$ cat src/rtl/spi_byte_slave.sv
`timescale 1ns/1ps
// SPI mode-0 byte slave: oversamples SCLK/CS_N/MOSI in the clk_i domain, assembles MSB-first
// receive bytes and shifts the handler's transmit byte out on MISO.
module spi_byte_slave #(
    parameter int unsigned SYNC_STAGES = 2
) (
    input  logic       clk_i,
    input  logic       rst_ni,
    input  logic       sclk_i,
    input  logic       cs_ni,
    input  logic       mosi_i,
    output logic       miso_o,
    input  logic [7:0] tx_byte_i,
    output logic [7:0] rx_byte_o,
    output logic       rx_valid_o,
    output logic       busy_o
);

    typedef enum logic [0:0] {StIdle, StActive} state_e;

    state_e state_q, state_d;

    logic [SYNC_STAGES-1:0] sclk_sync_q, cs_sync_q, mosi_sync_q;
    logic                   sclk_hist_q, cs_hist_q;
    logic                   sclk_s, cs_s, mosi_s;
    logic                   sclk_rise, sclk_fall, cs_fall, cs_rise;

    logic [2:0] bit_cnt_q;
    logic [7:0] rx_shift_q, tx_shift_q, rx_byte_q;
    logic       rx_valid_q;

    // CS chain resets to "low" so a CS held low across reset never looks like a frame start.
    always_ff @(posedge clk_i or negedge rst_ni) begin
        if (!rst_ni) begin
            sclk_sync_q <= '0;
            cs_sync_q   <= '0;
            mosi_sync_q <= '0;
            sclk_hist_q <= 1'b0;
            cs_hist_q   <= 1'b0;
        end else begin
            sclk_sync_q <= {sclk_sync_q[SYNC_STAGES-2:0], sclk_i};
            cs_sync_q   <= {cs_sync_q[SYNC_STAGES-2:0], cs_ni};
            mosi_sync_q <= {mosi_sync_q[SYNC_STAGES-2:0], mosi_i};
            sclk_hist_q <= sclk_s;
            cs_hist_q   <= cs_s;
        end
    end

    assign sclk_s    = sclk_sync_q[SYNC_STAGES-1];
    assign cs_s      = cs_sync_q[SYNC_STAGES-1];
    assign mosi_s    = mosi_sync_q[SYNC_STAGES-1];
    assign sclk_rise = sclk_s & ~sclk_hist_q;
    assign sclk_fall = ~sclk_s & sclk_hist_q;
    assign cs_fall   = ~cs_s & cs_hist_q;
    assign cs_rise   = cs_s & ~cs_hist_q;

    always_ff @(posedge clk_i or negedge rst_ni) begin
        if (!rst_ni) begin
            state_q <= StIdle;
        end else begin
            state_q <= state_d;
        end
    end

    always_comb begin
        state_d = state_q;
        if (cs_rise) begin
            state_d = StIdle;
        end else if (state_q == StIdle && cs_fall) begin
            state_d = StActive;
        end
    end

    always_comb begin
        busy_o = (state_q == StActive);
        miso_o = tx_shift_q[7];
    end

    // cs_rise has priority over any SCLK edge in the same cycle and drops a partial byte.
    always_ff @(posedge clk_i or negedge rst_ni) begin
        if (!rst_ni) begin
            bit_cnt_q  <= 3'd0;
            rx_shift_q <= 8'h00;
            tx_shift_q <= 8'h00;
            rx_byte_q  <= 8'h00;
            rx_valid_q <= 1'b0;
        end else begin
            rx_valid_q <= 1'b0;
            if (cs_rise) begin
                bit_cnt_q  <= 3'd0;
                rx_shift_q <= 8'h00;
                tx_shift_q <= 8'h00;
            end else if (state_q == StIdle) begin
                if (cs_fall) begin
                    tx_shift_q <= tx_byte_i;
                end
            end else begin
                if (sclk_rise) begin
                    rx_shift_q <= {rx_shift_q[6:0], mosi_s};
                    bit_cnt_q  <= bit_cnt_q + 3'd1;
                    if (bit_cnt_q == 3'd7) begin
                        rx_byte_q  <= {rx_shift_q[6:0], mosi_s};
                        rx_valid_q <= 1'b1;
                    end
                end
                if (sclk_fall) begin
                    // Counter back at zero means eight rising edges are done: fetch next byte.
                    if (bit_cnt_q == 3'd0) begin
                        tx_shift_q <= tx_byte_i;
                    end else begin
                        tx_shift_q <= {tx_shift_q[6:0], 1'b0};
                    end
                end
            end
        end
    end

    assign rx_byte_o  = rx_byte_q;
    assign rx_valid_o = rx_valid_q;

endmodule
$ cat config.mk
export PLATFORM = asap7
export DESIGN_NAME = spi_byte_slave
export DESIGN_NICKNAME = d
export VERILOG_FILES = /design/src/rtl/spi_byte_slave.sv
export SDC_FILE = /design/constraint.sdc
export NUM_CORES = 1
export LEC_CHECK = 0
export CORE_ASPECT_RATIO = 2
export CORE_UTILIZATION = 50
export CORNER = TC
export DETAILED_ROUTE_END_ITERATION = 16
export DONT_BUFFER_PORTS = 1
export HOLD_SLACK_MARGIN = 6.0
export PLACE_DENSITY = 0.78
export SETUP_SLACK_MARGIN = 5.0
export SYNTH_ARGS = -nofsm -noshare
export SYNTH_HDL_FRONTEND = slang
export SYNTH_SLANG_ARGS = --single-unit
$ cat constraint.sdc
# times in ps, capacitances in fF
create_clock -name clk_i -period 680 [get_ports clk_i]
set_input_delay 204 -clock clk_i [delete_from_list [all_inputs] [get_ports clk_i]]
set_output_delay 204 -clock clk_i [all_outputs]
set_load 1 [all_outputs]
==> metrics.txt <==
I/O pin cnt 24; Final Setup Violations 0; Filler Cell Count 251; Avg Cell Area, Syn around 0.18 sq um; TritonCTS sink count 36; Peak Freq ~2800 MHz; min cycle time layout approximately 360 ps; internal power about 0.06 mW; number of global-route vias before repair ~1300; total number of yosys warnings 1; vias per std cell 5.47; worst path cell trace INVx2; RSZ-0062 raised after global routing no; leakage power between 10 and 15 nW; max_cap viols 0; Final nets 177; post-synthesis sequential area ratio a little under 60%; post-cts gate resize count 0; Crit path max-delay family flip-flops; DR pass1 iterations 2; largest net degree at the start of global routing 37; clock latency on the worst-skew pair 50 ps; CTS clock-pin slew for the worst setup and hold paths roughly 28 ps; n_diodes 0; vias between 1000 and 1500; grt ovf 0; Core Footprint 44.9 sq um; Initial Util ~51%; DRT antenna net count 0; critical path class reg2out; Die X slightly below 7 microns; Post-Route WL between 300 and 400 microns; HPWL Detailed 280 microns; CP Max Fanout 5; Tot GR Track Use 6.12%; Hold Buf Count CTS 0; Yosys reg bits 36; crit path DAT around 150 ps; initial drt markers 18; H-tree depth 2; status finished clean; CTS max path bufs 2; sequential cell area 13.6 sq um; CP Capture Type output port; Netlist Area Pre-Place ~23 sq um; CP bufs+invs 1; Clock Power Share approximately 28%; footprint of the multi-input gates between 7 and 8 sq um; Net Sw Frac around 34%; worst slew pin tran between 90 and 100 ps; Avg WL per Cell between 1.5 and 2 microns; DR DRC count 0; Gate Count Post-Synth ~130; die height ~12 microns; number of CTS-inserted buffers 5; Root Buffer BUFx2; Final Cycle Share ~52%; IR drop worst, VDD 1.69 mV; Relative slew margins roughly 70%; post-synth cell types 24; Final Hold Viols 0; Max Slew Vio Count 0; hold crit path type reg2reg; Hold Slack ~46 ps; first-pass GRT wire length roughly 600 microns; combinational share of power between 10% and 20%; share of layout cells above drive strength 1 roughly a fifth; CTS tree built; setup bufs post-CTS 0; CP required 476 ps; setup_tns 0 ps; PortBufs 0; RD Place Congestion around 0.5; most frequent cells in the layout DFFASRHQNx1, TIEHIx1, INVx1; Area growth, synth to finish 14.6%; Reg power frac 54.7%; PwrDens 3440 mW/mm^2; clock skew between 4 and 5 ps; CP startpoint kind register; slowest stage cell, crit path DFFASRHQNx1; Largest stage delay, worst path just over 80 ps; num rows 35; Psw 0.0306 mW; die footprint just under 80 sq um
==> cell usage after synthesis, drive strengths merged <==
| master | instances | area (sq um) |
|---|---|---|
| OR3 | 3 | 0.292 |
| DFFASRHQN | 36 | 13.6 |
| AND4 | 1 | 0.102 |
| OR5 | 1 | 0.117 |
| MAJ | 1 | 0.131 |
| NAND3 | 1 | 0.292 |
| AO22 | 1 | 0.131 |
| AOI21 | 8 | 0.933 |
| NAND2 | 9 | 0.787 |
| BUF | 5 | 0.583 |
| OAI22 | 14 | 2.04 |
| AO21 | 3 | 0.262 |
| OA21 | 15 | 1.53 |
| AND2 | 2 | 0.175 |
| NOR2 | 1 | 0.146 |
| AO31 | 1 | 0.233 |
| INV | 19 | 0.875 |
| AND3 | 2 | 0.175 |
| XOR2 | 2 | 0.321 |
| TIEHI | 1 | 0.0437 |
| OAI21 | 1 | 0.117 |
==> area by class of cell <==
type,instances,share of cell area [%]
tie cells,36,5.99
flip-flops and latches,36,51.9
clock buffers,5,1.39
inverters,19,3.33
multi-input cells,66,29.6
well taps,70,7.76
==> metrics by stage <==
step	area (sq um)	util [%]	setup slack, ps	power (mW)	instances
CTS	26.3	58.5	321	0.0911	232
finish	26.3	58.5	324	0.0905	232
global placement	25.9	57.7	385	0.0662	227
floorplan	24.5	-	388	0.0657	162
detailed placement	25.9	57.7	382	0.0665	227
global route	26.3	58.5	316	0.0935	232
==> registers in the layout, indices dropped and copies added, names as in the netlist <==
signal	flops
tx_shift_q	8
sclk_hist_q	1
rx_valid_o	1
mosi_sync_q	2
cs_sync_q	2
sclk_sync_q	2
cs_hist_q	1
rx_shift_q	7
busy_o	1
bit_cnt_q	3
rx_byte_o	8
==> layer usage <==
metal | track usage, % | routed length, microns | vias to the layer above
M5 | 3.32 | 20 | 0
M3 | 13.0 | 202 | 61
M1 | - | - | 460
M2 | 11.1 | 98 | 730
M7 | 0 | 0 | -
M6 | 0 | 0 | 0
M4 | 2.42 | 31 | 19
==> power groups by stage <==
stage	logic (mW)	clock network [mW]	registers, mW
floorplan	0.0154	0	0.0504
global placement	0.0154	0	0.0507
detailed placement	0.0156	0	0.0509
CTS	0.0158	0.0259	0.0495
global route	0.0166	0.0272	0.0497
finish	0.0158	0.0253	0.0495
==> worst paths after layout <==
path | depth (start not counted) | endpoint | slack [ps] | start
min | 1 | mosi_sync_q[1] | 46 | mosi_sync_q[0]
min reg2reg | 1 | mosi_sync_q[1] | 46 | mosi_sync_q[0]
min in group asynchronous | 0 | tx_shift_q[4] | 125 | rst_ni
max in group asynchronous | 0 | rx_shift_q[1] | 538 | rst_ni
max reg2reg | 3 | bit_cnt_q[2] | 421 | bit_cnt_q[0]
max | 1 | busy_o | 324 | busy_o
==> cell families after synthesis <==
| kind of cell | after synthesis | synth area share [%] |
|---|---|---|
| XOR/XNOR | 2 | 1.40 |
| buffers and inverters | 24 | 6.36 |
| AND/OR/NAND/NOR | 20 | 9.09 |
| AO/OA/AOI/OAI | 43 | 22.9 |
| other | 1 | 0.191 |
| flip-flops | 36 | 59.5 |
| adder cells (fa/ha/maj) | 1 | 0.572 |
Note: power is estimated with default switching activity, not from simulation.
